==> src/rtl/ctrl_unit_pkg.sv <==
// Shared definitions for the ctrl_unit controller: opcodes, class patterns, control word, FSM states.
// Optional single-step states exist only when CTRL_UNIT_STEP_EN is defined.
package ctrl_unit_pkg;

  localparam logic [5:0] OP_J    = 6'b100000;
  localparam logic [5:0] OP_JZ   = 6'b100001;
  localparam logic [5:0] OP_JNZ  = 6'b100010;
  localparam logic [5:0] OP_HALT = 6'b111111;

  // Low two opcode bits select the class when the top bit is clear.
  localparam logic [1:0] ALU_CLS = 2'b00;
  localparam logic [1:0] LI_CLS  = 2'b01;

  typedef struct packed {
    logic       s_inc;
    logic       s_inm;
    logic       we;
    logic       wez;
    logic [2:0] alu_op;
    logic       is_halt;
  } ctrl_word_t;

  localparam ctrl_word_t CW_IDLE = ctrl_word_t'{1'b1, 1'b0, 1'b0, 1'b0, 3'b000, 1'b0};

`ifdef CTRL_UNIT_STEP_EN
  typedef enum logic [2:0] {
    ST_BOOT      = 3'd0,
    ST_RUN       = 3'd1,
    ST_HALT      = 3'd2,
    ST_STEP_WAIT = 3'd3,
    ST_STEP_EXEC = 3'd4,
    ST_STEP_DONE = 3'd5
  } state_e;
`else
  typedef enum logic [1:0] {
    ST_BOOT = 2'd0,
    ST_RUN  = 2'd1,
    ST_HALT = 2'd2
  } state_e;
`endif

endpackage

==> src/rtl/ctrl_unit_if.sv <==
// Datapath <-> controller signal bundle; step handshake signals present only with CTRL_UNIT_STEP_EN.
interface ctrl_unit_if #(
  parameter int RETIRE_W = 16
);
  logic [5:0]          Opcode;
  logic                zero;
  logic                s_inc;
  logic                s_inm;
  logic                we;
  logic                wez;
  logic [2:0]          ALUOp;
  logic                pc_en;
  logic                halted;
  logic [RETIRE_W-1:0] retired;
`ifdef CTRL_UNIT_STEP_EN
  logic                step_mode;
  logic                step_req;
  logic                step_ack;

  modport master (output Opcode, zero, step_mode, step_req,
                  input  s_inc, s_inm, we, wez, ALUOp, pc_en, halted, retired, step_ack);
  modport slave  (input  Opcode, zero, step_mode, step_req,
                  output s_inc, s_inm, we, wez, ALUOp, pc_en, halted, retired, step_ack);
`else
  modport master (output Opcode, zero,
                  input  s_inc, s_inm, we, wez, ALUOp, pc_en, halted, retired);
  modport slave  (input  Opcode, zero,
                  output s_inc, s_inm, we, wez, ALUOp, pc_en, halted, retired);
`endif
endinterface

==> src/rtl/ctrl_unit_decode.sv <==
// Pure combinational opcode/zero -> control word decoder; HALT_OP takes priority over every class.
module ctrl_decode
  import ctrl_unit_pkg::*;
#(
  parameter logic [5:0] HALT_OP = OP_HALT
) (
  input  logic [5:0] opcode,
  input  logic       zero,
  output ctrl_word_t cw
);

  always_comb begin
    cw = CW_IDLE;
    if (opcode == HALT_OP) begin
      cw.is_halt = 1'b1;
    end else if (!opcode[5] && opcode[1:0] == ALU_CLS) begin
      cw.we     = 1'b1;
      cw.wez    = 1'b1;
      cw.alu_op = opcode[4:2];
    end else if (!opcode[5] && opcode[1:0] == LI_CLS) begin
      cw.we    = 1'b1;
      cw.s_inm = 1'b1;
    end else begin
      case (opcode)
        OP_J:    cw.s_inc = 1'b0;
        OP_JZ:   cw.s_inc = ~zero;
        OP_JNZ:  cw.s_inc = zero;
        default: cw.s_inc = 1'b1;
      endcase
    end
  end

endmodule

==> src/rtl/ctrl_unit.sv <==
// Controller FSM (BOOT/RUN/HALT) with zero-latency decode and saturating retired-instruction counter.
// Define CTRL_UNIT_STEP_EN to add the step_mode/step_req/step_ack single-step handshake.
module ctrl_unit
  import ctrl_unit_pkg::*;
#(
  parameter int         RETIRE_W = 16,
  parameter logic [5:0] HALT_OP  = OP_HALT
) (
  input  logic          clk,
  input  logic          reset,
  ctrl_unit_if.slave    bus
);

  state_e              state_q, state_d;
  logic [RETIRE_W-1:0] retired_q, retired_d;
  ctrl_word_t          cw;
  logic                exec;
  logic                step_mode;
  logic                step_ack;
  logic                pc_en, we, wez, s_inc, s_inm, halted;
  logic [2:0]          alu_op;

  ctrl_decode #(.HALT_OP(HALT_OP)) u_decode (
    .opcode (bus.Opcode),
    .zero   (bus.zero),
    .cw     (cw)
  );

`ifdef CTRL_UNIT_STEP_EN
  assign step_mode = bus.step_mode;
  assign bus.step_ack = step_ack;
`else
  assign step_mode = 1'b0;
`endif

  always_ff @(posedge clk or negedge reset) begin
    if (!reset) begin
      state_q   <= ST_BOOT;
      retired_q <= '0;
    end else begin
      state_q   <= state_d;
      retired_q <= retired_d;
    end
  end

  always_comb begin
    state_d = state_q;
    case (state_q)
`ifdef CTRL_UNIT_STEP_EN
      ST_BOOT:      state_d = step_mode ? ST_STEP_WAIT : ST_RUN;
      ST_RUN:       state_d = cw.is_halt ? ST_HALT : (step_mode ? ST_STEP_WAIT : ST_RUN);
      ST_STEP_WAIT: state_d = bus.step_req ? ST_STEP_EXEC : ST_STEP_WAIT;
      ST_STEP_EXEC: state_d = cw.is_halt ? ST_HALT : ST_STEP_DONE;
      ST_STEP_DONE: if (!bus.step_req) state_d = step_mode ? ST_STEP_WAIT : ST_RUN;
`else
      ST_BOOT:      state_d = ST_RUN;
      ST_RUN:       state_d = cw.is_halt ? ST_HALT : ST_RUN;
`endif
      default:      state_d = state_q;
    endcase
  end

  always_comb begin
    exec     = 1'b0;
    step_ack = 1'b0;
    halted   = 1'b0;
    pc_en    = 1'b0;
    we       = 1'b0;
    wez      = 1'b0;
    s_inc    = 1'b1;
    s_inm    = 1'b0;
    alu_op   = 3'b000;
    case (state_q)
      ST_RUN:  exec = 1'b1;
`ifdef CTRL_UNIT_STEP_EN
      ST_STEP_EXEC: begin
        exec     = 1'b1;
        step_ack = 1'b1;
      end
`endif
      ST_HALT: halted = 1'b1;
      default: exec = 1'b0;
    endcase
    // A halt opcode freezes the PC and suppresses writes in its own execute cycle.
    if (exec) begin
      pc_en  = ~cw.is_halt;
      we     = cw.we & ~cw.is_halt;
      wez    = cw.wez & ~cw.is_halt;
      s_inc  = cw.s_inc;
      s_inm  = cw.s_inm;
      alu_op = cw.alu_op;
    end
  end

  always_comb begin
    retired_d = retired_q;
    if (exec && !cw.is_halt && retired_q != {RETIRE_W{1'b1}})
      retired_d = retired_q + 1'b1;
  end

  assign bus.pc_en   = pc_en;
  assign bus.we      = we;
  assign bus.wez     = wez;
  assign bus.s_inc   = s_inc;
  assign bus.s_inm   = s_inm;
  assign bus.ALUOp   = alu_op;
  assign bus.halted  = halted;
  assign bus.retired = retired_q;

endmodule

==> src/flat_wrapper.sv <==
// flat-port wrapper written by rule: the top's interface ports become plain ports
module ctrl_unit_flat import ctrl_unit_pkg::*;
#(
  parameter int         RETIRE_W = 16,
  parameter logic [5:0] HALT_OP  = OP_HALT
)
  (clk, reset, bus_Opcode, bus_zero, bus_s_inc, bus_s_inm, bus_we, bus_wez, bus_ALUOp, bus_pc_en, bus_halted, bus_retired);
  ctrl_unit_if #(.RETIRE_W(RETIRE_W)) bus_i ();
  input  logic clk;
  input  logic reset;
  input wire logic [$bits(bus_i.Opcode)-1:0] bus_Opcode;
  input wire logic [$bits(bus_i.zero)-1:0] bus_zero;
  output wire logic [$bits(bus_i.s_inc)-1:0] bus_s_inc;
  output wire logic [$bits(bus_i.s_inm)-1:0] bus_s_inm;
  output wire logic [$bits(bus_i.we)-1:0] bus_we;
  output wire logic [$bits(bus_i.wez)-1:0] bus_wez;
  output wire logic [$bits(bus_i.ALUOp)-1:0] bus_ALUOp;
  output wire logic [$bits(bus_i.pc_en)-1:0] bus_pc_en;
  output wire logic [$bits(bus_i.halted)-1:0] bus_halted;
  output wire logic [$bits(bus_i.retired)-1:0] bus_retired;
  assign bus_i.Opcode = bus_Opcode;
  assign bus_i.zero = bus_zero;
  assign bus_s_inc = bus_i.s_inc;
  assign bus_s_inm = bus_i.s_inm;
  assign bus_we = bus_i.we;
  assign bus_wez = bus_i.wez;
  assign bus_ALUOp = bus_i.ALUOp;
  assign bus_pc_en = bus_i.pc_en;
  assign bus_halted = bus_i.halted;
  assign bus_retired = bus_i.retired;
  ctrl_unit #(.RETIRE_W(RETIRE_W), .HALT_OP(HALT_OP)) u_core (.clk(clk), .reset(reset), .bus(bus_i));
endmodule
==> config.mk <==
export PLATFORM = ihp-sg13g2
export DESIGN_NAME = ctrl_unit_flat
export DESIGN_NICKNAME = d
export VERILOG_FILES = /design/src/rtl/ctrl_unit_pkg.sv /design/src/rtl/ctrl_unit_if.sv /design/src/rtl/ctrl_unit_decode.sv /design/src/rtl/ctrl_unit.sv /design/src/flat_wrapper.sv
export SDC_FILE = /design/constraint.sdc
export NUM_CORES = 1
export LEC_CHECK = 0
export ABC_AREA = 1
export BUFFER_PORTS_ARGS = -buffer_cell sg13g2_buf_2
export CORE_AREA = 20 20 83 86
export DETAILED_ROUTE_END_ITERATION = 8
export DIE_AREA = 0 0 103 106
export PLACE_DENSITY = 0.76
export SYNTH_ARGS = -nofsm -noshare
export SYNTH_HDL_FRONTEND = slang
export SYNTH_SLANG_ARGS = --single-unit
==> constraint.sdc <==
create_clock -name clk -period 3.17 [get_ports clk]
set_input_delay 0.1585 -clock clk [delete_from_list [all_inputs] [get_ports clk]]
set_output_delay 0.1585 -clock clk [all_outputs]
set_load 0.01 [all_outputs]
==> results of run 1 <==
## flip-flops by register name, indices dropped and copies added, names as in the netlist
signal / flops
u_core.bus.retired: 16
u_core.state_q: 2
## per-layer routing
metal / wire length [um] / track usage / up-vias
Metal2: 1980 / 0.148 / 404
Metal1: - / - / 522
Metal3: 1720 / 0.0777 / 20
Metal5: 0 / 0 / -
Metal4: 84 / 0 / 0
## synthesized netlist by cell type
| cell type | instances |
|---|---|
| nand2_1 | 21 |
| nand3_1 | 19 |
| dfrbpq_1 | 18 |
| inv_1 | 16 |
| nand2_2 | 12 |
| nor2b_1 | 8 |
| nor2_1 | 6 |
| o21ai_1 | 5 |
| a21oi_1 | 4 |
| xnor2_1 | 4 |
| nand2b_1 | 3 |
| nor3_2 | 3 |
| xor2_1 | 3 |
| nand4_1 | 2 |
| nor3_1 | 2 |
| and2_1 | 1 |
| buf_1 | 1 |
| buf_2 | 1 |
| buf_8 | 1 |
| nand3b_1 | 1 |
| nor4_1 | 1 |
## worst paths after layout
check | start | endpoint | slack [ns] | cells past startpoint
worst min register to register | u_core.bus.retired[15]$_DFFE_PN0P_ | u_core.bus.retired[15]$_DFFE_PN0P_ | 0.32 | 2
min in group clk | bus_Opcode[3] | u_core.state_q[1]$_DFFE_PN0P_ | 0.20 | 3
worst max register to register | u_core.bus.retired[0]$_DFFE_PN0P_ | u_core.bus.retired[10]$_DFFE_PN0P_ | 0.78 | 12
worst max-delay path | u_core.bus.retired[0]$_DFFE_PN0P_ | u_core.bus.retired[10]$_DFFE_PN0P_ | 0.78 | 12
max in group asynchronous | reset | u_core.bus.retired[6]$_DFFE_PN0P_ | 2.73 | 2
worst min-delay path | reset | u_core.bus.retired[10]$_DFFE_PN0P_ | 0.15 | 1
## cells by family after synthesis
logic type | Yosys count | share of synthesized area
simple gates | 79 | 0.377
compound gates | 9 | 0.0427
buf+inv | 19 | 0.0664
xor+xnor | 7 | 0.0531
flops | 18 | 0.461
## worst register-to-register path, stage delays in order, from the launching register on
cell and delay (ns):
dfrbpq_1 0.25, nand2_2 0.10, nor3_2 0.16, nand4_1 0.24
nor3_2 0.20, nand3_1 0.22, nor3_2 0.20, nand3_1 0.30
nand2_2 0.14, buf_1 0.18, buf_1 0.17, nand2_1 0.07
nand2_1 0.04
## power by group through the flow
stage	clock [mW]	sequential (mW)	combinational, mW
finish	0.0835	0.299	0.00953
global route	0.0945	0.299	0.0107
CTS	0.0864	0.299	0.00960
detailed placement	0	0.304	0.00963
global placement	0	0.304	0.00915
floorplan	0	0.305	0.00167
## final cells by class
| type | instances | share of cell area |
|---|---|---|
| inverter | 16 | 0.0382 |
| timing repair buffer | 40 | 0.154 |
| sequential | 18 | 0.387 |
| clock buffer | 5 | 0.0199 |
| clock inverter | 2 | 0.00478 |
| multi-input combinational | 95 | 0.396 |
## per-stage QoR
step	instance area [um2]	utilization
6_report	2280	0.604
5_1_grt	2280	0.604
4_1_cts	2280	0.604
3_5_place_dp	2220	0.589
3_3_place_gp	2220	0.589
2_1_floorplan	1910	-
==> results by group, run 1 <==
Synthesis
  – Yosys warnings: 1
  – Synth unique cells: 21
  – Syn Area/Cell: 14.5 um2
  – Syn_nets: 141
  – Largest cells by area after synthesis: dfrbpq_1, nand3_1, nand2_1
  – Yosys reg bits: 18
  – Synth top area share: 0.461
  – Sequential share of the synthesized area: 0.461
  – Leading area contributor after synthesis: dfrbpq_1
  – Synthesized instance count: 132
  – Synthesized area: 0.00191 mm2

Global routing
  – Initial antenna violation count: 0
  – GRT Total Usage: 0.0537
  – Overflow after GRT: 0
  – Pin count of the biggest net entering global routing: 9
  – Vias in the first global route: 981
  – First-pass GRT wire length: 6220 um

Finish
  – Diode count: 0
  – Ratio of cells with drive above 1 in the final layout: 0.301
  – Footprint of the multi-input gates: 904 um2
  – Non-Filler Instances: 176
  – Fillers: 229
  – Commonest non-fill, non-tap cell in the layout: buf_2
  – FF/Latch Area: 882 um2
  – Final #Nets: 185
  – Most frequent cells in the layout: buf_2, nand2_1, nand3_1, inv_1, dfrbpq_1
  – Area Growth Syn to Fin: 19.2%

Power
  – Power density cells: 172 mW/mm2
  – Pwr Total: 392 uW
  – Max IR drop VDD: 2140 uV
  – Combinational Power Share: 0.024
  – Pleak: 100 nW
  – Pint: 337 uW
  – Clock power frac: 0.213
  – Reg power frac: 0.763
  – Switching power: 55.5 uW
  – Switching power share of the total: 0.141

Routing
  – Initial DRC Count: 53
  – Post-route ant nets: 0
  – Drt via density: 5.38
  – Pre-antenna DRT Iters: 4
  – Via count: 946
  – DR WL/cell: 21.5 um
  – DRC: 0
  – DRT Wirelength: 3780 um

Floorplanning
  – TAP cells: 0
  – Die area: 0.0109 mm2
  – Die height: 106 um
  – # rows: 16
  – Top-Level Pins: 34
  – Initial Utilization: 0.507
  – Die Wd: 103 um
  – Core area: 0.00377 mm2

Placed design
  – Port-buffer cells: 33
  – DP Cell Count: 169
  – HPWL after DPL: 3090 um
  – Gpl congestion: 0.557
  – Post-Place Worst Slack: 0.812 ns

Worst setup path
  – Cell mode on critical path: nor3_2
  – CP max-delay cell: nand3_1
  – Worst EP required: 3.25 ns
  – Peak per-stage delay on the critical path: 0.30 ns
  – Crit Path Max Fanout: 7
  – Worst-path cell chain: nand2_2 > nor3_2 > nand4_1 > nor3_2 > nand3_1 > nor3_2 > nand3_1 > nand2_2 > buf_1 > buf_1 > nand2_1 > nand2_1
  – Crit path buf inv count: 2
  – Crit start category: flip-flop
  – Crit-path leading delay family: simple AND/OR/NAND/NOR gates
  – Worst Setup Path Type: flip-flop to flip-flop
  – Critical path arrival: 2.47 ns
  – Crit. End Element: flip-flop

STA
  – Hold Vio Cnt, Final: 0
  – Setup tns final: 0 ns
  – Clock Skews: 0.00813 ns
  – Final Critical Period: 2.39 ns
  – Final setup fails: 0
  – Slew Limit Fails: 0
  – Unrepaired setup endpoints after global routing: false
  – Final worst slack: 0.781 ns
  – Rel. slew slack: 0.889
  – WHS: 0.149 ns
  – Max-fanout violation count: 0
  – Final worst-path cycle share: 0.754
  – Fmax: 0.419 GHz
  – Worst slew pin tran: 0.278 ns

Clock tree
  – CTS buffer count: 5
  – Clock Path Buffers: 2
  – CTS root buffer: buf_2
  – Post-cts hold buffer count: 0
  – Clk slew on worst S/H paths: 0.06 ns
  – CTS tree: built
  – CTS Sinks: 18
  – Skew-Pair Late Insertion Delay: 0.19 ns
  – Post-cts resize count: 0
  – Number of setup buffers added after CTS: 0
  – H-tree depth: 2

Outcome
  – Status: complete, no violations

Job
  – Max-Cap Viols: 0

Hold path
  – Worst hold-check path type: input port to async pin
No activity file was read; power rests on OpenSTA's default activity.
==> run 2: changes to the inputs <==
--- a/config.mk
+++ b/config.mk
@@ -5,12 +5,12 @@
 export SDC_FILE = /design/constraint.sdc
 export NUM_CORES = 1
 export LEC_CHECK = 0
-export ABC_AREA = 1
+export ABC_AREA = 0
 export BUFFER_PORTS_ARGS = -buffer_cell sg13g2_buf_2
 export CORE_AREA = 20 20 83 86
 export DETAILED_ROUTE_END_ITERATION = 8
 export DIE_AREA = 0 0 103 106
-export PLACE_DENSITY = 0.76
+export PLACE_DENSITY = 0.72
 export SYNTH_ARGS = -nofsm -noshare
 export SYNTH_HDL_FRONTEND = slang
 export SYNTH_SLANG_ARGS = --single-unit
==> constraint.sdc (replaced) <==
create_clock -name clk -period 1.9 [get_ports clk]
set_input_delay 0.095 -clock clk [delete_from_list [all_inputs] [get_ports clk]]
set_output_delay 0.095 -clock clk [all_outputs]
set_load 0.01 [all_outputs]
==> run 2 against run 1 <==
  * Clock power up 69%
  * Worst setup slack worse by 0.19 ns
  * Via count down 19%
  * Routed wire length down 14%
  * Sequential power up 130%
  * Cell area down 12%
  * Register-to-register slack worse by 0.19 ns
  * Critical path type unchanged
  * Critical endpoint is now u_core.bus.retired[14]$_DFFE_PN0P_
==> results by group, run 2 <==
Global routing
  – Initial antenna violation count: 0 (unchanged)
  – Vias in the first global route: 779 (-21%)
  – GRT Total Usage: 0.0441 (-0.00954)
  – Overflow after GRT: 0 (unchanged)
  – Pin count of the biggest net entering global routing: 9 (unchanged)
  – First-pass GRT wire length: 4940 um (-21%)

Clock tree
  – Number of setup buffers added after CTS: 0 (unchanged)
  – CTS Sinks: 18 (unchanged)
  – Skew-Pair Late Insertion Delay: 0.20 ns (about the same)
  – H-tree depth: 2 (unchanged)
  – CTS root buffer: buf_2
  – CTS tree: built
  – Clock Path Buffers: 2 (unchanged)
  – Post-cts hold buffer count: 0 (unchanged)
  – Post-cts resize count: 0 (unchanged)
  – Clk slew on worst S/H paths: 0.06 ns (about the same)
  – CTS buffer count: 5 (unchanged)

Routing
  – Metal4 wire len: 6 um (-93%)
  – DRT Wirelength: 3270 um (-14%)
  – DRC: 0 (unchanged)
  – Drt via density: 5.58 (+3.8%)
  – Pre-antenna DRT Iters: 4 (unchanged)
  – Initial DRC Count: 36 (-32%)
  – Post-route ant nets: 0 (unchanged)
  – Metal2 Wirelength: 1840 um (-6.8%)
  – DR WL Metal3: 1420 um (-18%)
  – DR WL/cell: 23.8 um (+11%)
  – Via count: 764 (-19%)

STA
  – Worst slew pin tran: 0.328 ns (+0.0496 ns)
  – Unrepaired setup endpoints after global routing: false
  – Rel. slew slack: 0.869 (-0.0198)
  – Final Critical Period: 1.31 ns (-1.08 ns)
  – Final worst-path cycle share: 0.688 (-0.0661)
  – Fmax: 0.765 GHz (+83%)
  – Setup tns final: 0 ns (unchanged)
  – Clock Skews: 0.00134 ns (-0.00679 ns)
  – Hold Vio Cnt, Final: 0 (unchanged)
  – Slew Limit Fails: 0 (unchanged)
  – Final setup fails: 0 (unchanged)
  – Max-fanout violation count: 0 (unchanged)

Worst setup path
  – Crit Path Max Fanout: 5 (-2)
  – Worst Setup Path Type: flip-flop to flip-flop
  – Worst EP required: 1.99 ns (-1.26 ns)
  – Crit. End Element: flip-flop
  – Worst setup path start: u_core.bus.retired[9]$_DFFE_PN0P_
  – CP endpoint: u_core.bus.retired[14]$_DFFE_PN0P_
  – FF-to-FF End: u_core.bus.retired[14]$_DFFE_PN0P_
  – Crit start category: flip-flop
  – Worst R2R Start: u_core.bus.retired[9]$_DFFE_PN0P_
  – R2R Setup Slk: 0.59 ns (-0.19 ns)
  – Critical path arrival: 1.39 ns (-1.08 ns)
  – Reg2reg path depth: 5 (-7)

Power
  – Max IR drop VDD: 2650 uV (+24%)
  – Power density cells: 514 mW/mm2 (+200%)
  – Pleak: 117 nW (+16%)
  – Pwr Total: 1.03 mW (+160%)

Floorplanning
  – Die area: 0.0109 mm2 (unchanged)
  – Initial Utilization: 0.436 (-0.0712)
  – Top-Level Pins: 34 (unchanged)
  – Die Wd: 103 um (unchanged)
  – TAP cells: 0 (unchanged)
  – # rows: 16 (unchanged)
  – Die height: 106 um (unchanged)
  – Core area: 0.00377 mm2 (unchanged)

Synthesis
  – Syn_nets: 104 (-26%)
  – Synthesized area: 0.00164 mm2 (-14%)
  – Yosys reg bits: 18 (unchanged)
  – Most frequent cell after synthesis: dfrbpq_1
  – Commonest cells in the synthesized netlist: dfrbpq_1, nand2_1, nand3_1
  – Synthesized instance count: 95 (-28%)
  – Synth unique cells: 20 (-4.8%)
  – Largest cells by area after synthesis: dfrbpq_1, xnor2_1, nand2_1
  – Syn Area/Cell: 17.3 um2 (+19%)
  – Leading area contributor after synthesis: dfrbpq_1
  – Post-synth top flop: dfrbpq_1
  – Yosys warnings: 1 (unchanged)
  – Sequential share of the synthesized area: 0.536 (+0.0753)
  – Synth top area share: 0.536 (+0.0753)

Finish
  – Final #Nets: 146 (-21%)
  – Ratio of cells with drive above 1 in the final layout: 0.307 (+0.00543)
  – Most frequent cells in the layout: buf_2, dfrbpq_1, nand2_1, nand3_1
  – Commonest non-fill, non-tap cell in the layout: buf_2
  – Diode count: 0 (unchanged)
  – Largest register FFs: 16 (unchanged)
  – Area Growth Syn to Fin: 22.5%
  – Util after Layout: 0.534 (-0.0702)

Outcome
  – Status: complete, no violations

Job
  – Max-Cap Viols: 0 (unchanged)

Hold path
  – Worst hold-check path type: input port to async pin

Placed design
  – Port-buffer cells: 33 (unchanged)
  – Gpl congestion: 0.584 (+4.8%)
  – HPWL after DPL: 2600 um (-16%)
run 2: changes by cell type in the layout (fill, tap and decap cells not counted), sizes merged, moves of 2 or more:
cell   change
nand2     -23
xnor2      +2
a21oi      +3
buf        -5
and2       +6
nand3     -11
o21ai      -3
inv       -11
nor2b      -4
run 2: metrics by stage:
stage	std cells	setup WS, ns	instance area [um2]	hold WS (ns)
detailed placement	130	0.614	1960	0.283
CTS	137	0.601	2010	0.114
floorplan	95	0.761	1640	0.192
global placement	130	0.715	1960	0.284
finish	137	0.594	2010	0.114
global route	137	0.527	2010	0.105
run 2: where the power goes:
part           switching [mW]  internal, mW
combinational           0.110         0.105
clock                  0.0859        0.0554
sequential             0.0544         0.624
total                   0.250         0.785
run 2: how the worst min path moves through the flow:
stage | start | end | slack [ns]
6_report | reset | u_core.bus.retired[3]$_DFFE_PN0P_ | 0.11
3_5_place_dp | u_core.bus.retired[12]$_DFFE_PN0P_ | u_core.bus.retired[12]$_DFFE_PN0P_ | 0.28
3_3_place_gp | u_core.bus.retired[2]$_DFFE_PN0P_ | u_core.bus.retired[2]$_DFFE_PN0P_ | 0.28
2_1_floorplan | reset | u_core.bus.retired[0]$_DFFE_PN0P_ | 0.19
5_1_grt | reset | u_core.bus.retired[3]$_DFFE_PN0P_ | 0.10
4_1_cts | reset | u_core.bus.retired[3]$_DFFE_PN0P_ | 0.11
run 2: worst max-delay path, cell delays in order, from the launching register on:
cell and delay, ns:
dfrbpq_1 0.23, nand4_1 0.26, or4_2 0.30, nor3_2 0.16, nand4_1 0.16, nor2b_1 0.09
run 2: layer usage:
layer | vias up | share of wire | GRT usage
Metal4 | 0 | 0.0018 | 0
Metal2 | 341 | 0.56 | 0.119
Metal3 | 3 | 0.43 | 0.0655
Metal1 | 420 | - | -
Metal5 | - | 0 | 0
run 2: cell type report:
| class | count | area [um2] |
|---|---|---|
| multi-input cells | 72 | 735 |
| clock inverters | 2 | 10.9 |
| repair buffers | 35 | 314 |
| clock buffers | 5 | 45.4 |
| flip-flops and latches | 18 | 882 |
| inverters | 5 | 27.2 |
| fillers | 233 | 1760 |
run 2: logic make-up after synthesis:
logic type,count (synthesis),synth area share
DFF,18,0.536
muxes,1,0.0110
and+or+nand+nor,52,0.298
buffers and inverters,5,0.0166
AOI/OAI and AO/OA,9,0.0497
xor gates and xnor gates,10,0.0883
==> run 3: changes to the inputs <==
--- a/config.mk
+++ b/config.mk
@@ -10,7 +10,7 @@
 export CORE_AREA = 20 20 83 86
 export DETAILED_ROUTE_END_ITERATION = 8
 export DIE_AREA = 0 0 103 106
-export PLACE_DENSITY = 0.72
+export PLACE_DENSITY = 0.69
 export SYNTH_ARGS = -nofsm -noshare
 export SYNTH_HDL_FRONTEND = slang
 export SYNTH_SLANG_ARGS = --single-unit
==> constraint.sdc (replaced) <==
create_clock -name clk -period 1.3 [get_ports clk]
set_input_delay 0.065 -clock clk [delete_from_list [all_inputs] [get_ports clk]]
set_output_delay 0.065 -clock clk [all_outputs]
set_load 0.01 [all_outputs]
==> run 3 against run 2 <==
  * Sequential share of layout area is 1.1 points lower
  * Critical path depth grew 1
  * Total power grew 47%
  * Fmax is 11% higher
  * Clock skew is 0.0025 ns higher
  * Core utilization grew 1.4 points
  * Global-route usage about the same
  * Combinational power is 55% higher
  * Worst hold slack worse by 0.033 ns
  * Worst setup slack worse by 0.48 ns
  * Non-clock buffer count increased by 6
==> results by group, run 3 (synthesized netlist as in run 2, its figures left out) <==
Outcome
  – Status: complete, no violations

STA
  – Final setup fails: 0 (unchanged)
  – Unrepaired setup endpoints after global routing: false
  – Clock Skews: 0.00385 ns (+0.00252 ns)
  – Rel. slew slack: 0.914 (+0.0443)
  – Fmax: 0.846 GHz (+11%)
  – Hold Vio Cnt, Final: 0 (unchanged)
  – Setup tns final: 0 ns (unchanged)
  – Final worst-path cycle share: 0.909 (+0.221)
  – Max-fanout violation count: 0 (unchanged)
  – Slew Limit Fails: 0 (unchanged)
  – Final Critical Period: 1.18 ns (-0.125 ns)
  – Worst slew pin tran: 0.217 ns (-0.111 ns)

Routing
  – DRC: 0 (unchanged)
  – Pre-antenna DRT Iters: 4 (unchanged)
  – Top Layer Used: Metal4
  – Via count: 777 (+1.7%)
  – DR WL/cell: 21.8 um (-8.6%)
  – Drt via density: 5.43 (-2.6%)
  – Metal2 Wirelength: 1610 um (-13%)
  – DRT Wirelength: 3120 um (-4.6%)
  – Metal4 wire len: 38 um (+530%)
  – Post-route ant nets: 0 (unchanged)
  – DR WL Metal3: 1470 um (+3.7%)
  – Initial DRC Count: 37 (+2.8%)

Finish
  – Final #Nets: 152 (+4.1%)
  – Ratio of cells with drive above 1 in the final layout: 0.308 (+0.00112)
  – Commonest non-fill, non-tap cell in the layout: buf_2
  – Diode count: 0 (unchanged)
  – Largest register FFs: 16 (unchanged)
  – Most frequent cells in the layout: buf_2, dfrbpq_1, nand2_1, nand3_1
  – Post-route cell area: 0.00207 mm2 (+2.6%)
  – Area Growth Syn to Fin: 25.7%
  – Fillers: 217 (-6.9%)

Global routing
  – GRT Total Usage: 0.0443 (+0.000193)
  – Pin count of the biggest net entering global routing: 9 (unchanged)
  – Initial antenna violation count: 0 (unchanged)
  – First-pass GRT wire length: 5000 um (+1.3%)
  – Vias in the first global route: 776 (-0.39%)
  – Overflow after GRT: 0 (unchanged)

Power
  – Max IR drop VDD: 6240 uV (+140%)
  – Power density cells: 738 mW/mm2 (+44%)
  – Pleak: 116 nW (-0.22%)

Clock tree
  – Post-cts resize count: 0 (unchanged)
  – Number of setup buffers added after CTS: 0 (unchanged)
  – Clk slew on worst S/H paths: 0.05 ns (about the same)
  – CTS root buffer: buf_2
  – CTS buffer count: 5 (unchanged)
  – Clock Path Buffers: 2 (unchanged)
  – Post-cts hold buffer count: 0 (unchanged)
  – Skew-Pair Late Insertion Delay: 0.19 ns (about the same)
  – CTS tree: built
  – CTS Sinks: 18 (unchanged)
  – H-tree depth: 2 (unchanged)

Hold path
  – Worst hold-check path type: input port to async pin

Placed design
  – Port-buffer cells: 33 (unchanged)
  – Gpl congestion: 0.608 (+4.1%)
  – HPWL after DPL: 2580 um (-1.1%)
  – Area after DPL: 0.00197 mm2 (+0.74%)

Floorplanning
  – Top-Level Pins: 34 (unchanged)
  – # rows: 16 (unchanged)
  – Die area: 0.0109 mm2 (unchanged)
  – Die Wd: 103 um (unchanged)
  – Initial Utilization: 0.436 (unchanged)
  – Die height: 106 um (unchanged)
  – TAP cells: 0 (unchanged)
  – Core area: 0.00377 mm2 (unchanged)

Worst setup path
  – Crit. End Element: flip-flop
  – Worst EP required: 1.38 ns (-0.61 ns)
  – R2R Setup Slk: 0.12 ns (-0.48 ns)
  – Crit start category: flip-flop
  – Worst setup path start: u_core.bus.retired[9]$_DFFE_PN0P_
  – Worst R2R Start: u_core.bus.retired[9]$_DFFE_PN0P_
  – Worst Setup Path Type: flip-flop to flip-flop
  – Crit Path Max Fanout: 5 (unchanged)
  – Critical path arrival: 1.26 ns (-0.13 ns)

Job
  – Max-Cap Viols: 0 (unchanged)
-- run 3: path summary, 6_finish.rpt --
| path | to | cells after the start |
|---|---|---|
| min reg2reg | u_core.bus.retired[12]$_DFFE_PN0P_ | 1 |
| max reg2reg | u_core.bus.retired[14]$_DFFE_PN0P_ | 6 |
| min in group clk | u_core.state_q[1]$_DFFE_PN0P_ | 5 |
| max in group asynchronous | u_core.bus.retired[3]$_DFFE_PN0P_ | 2 |
| max | u_core.bus.retired[14]$_DFFE_PN0P_ | 6 |
| min | u_core.bus.retired[8]$_DFFE_PN0P_ | 1 |
-- run 3: through the flow --
step | util | std cells | setup WS [ns] | total power [mW] | hold WS (ns)
5_1_grt | 0.548 | 143 | 0.0297 | 1.62 | 0.0558
3_5_place_dp | 0.523 | 132 | 0.0926 | 1.34 | 0.281
6_report | 0.548 | 143 | 0.118 | 1.53 | 0.0808
2_1_floorplan | - | 95 | 0.161 | 1.16 | 0.162
4_1_cts | 0.538 | 139 | 0.0852 | 1.53 | 0.0728
3_3_place_gp | 0.523 | 132 | 0.159 | 1.32 | 0.279
-- run 3: cell type report --
| type | instances | area [um2] | share of cell area |
|---|---|---|---|
| clock buffer | 5 | 45.4 | 0.0219 |
| clock inverter | 2 | 10.9 | 0.00527 |
| inverter | 5 | 27.2 | 0.0132 |
| multi-input combinational | 72 | 735 | 0.356 |
| sequential | 18 | 882 | 0.427 |
| timing repair buffer | 41 | 367 | 0.177 |
-- run 3: routing by layer --
metal	vias up	track usage
Metal5	-	0
Metal4	0	0
Metal3	8	0.0704
Metal2	339	0.113
Metal1	430	-
-- run 3: power by group --
| part | total (mW) | internal [mW] | switching (mW) |
|---|---|---|---|
| combinational | 0.334 | 0.168 | 0.167 |
| sequential | 0.991 | 0.912 | 0.0789 |
| clock | 0.201 | 0.0808 | 0.120 |
-- run 3: worst max-delay path, stage by stage, from the launching register on --
cell	delay, ns
dfrbpq_1	0.24
nand4_1	0.13
buf_2	0.11
or4_2	0.23
nor3_2	0.14
nand4_1	0.14
nor2b_1	0.09
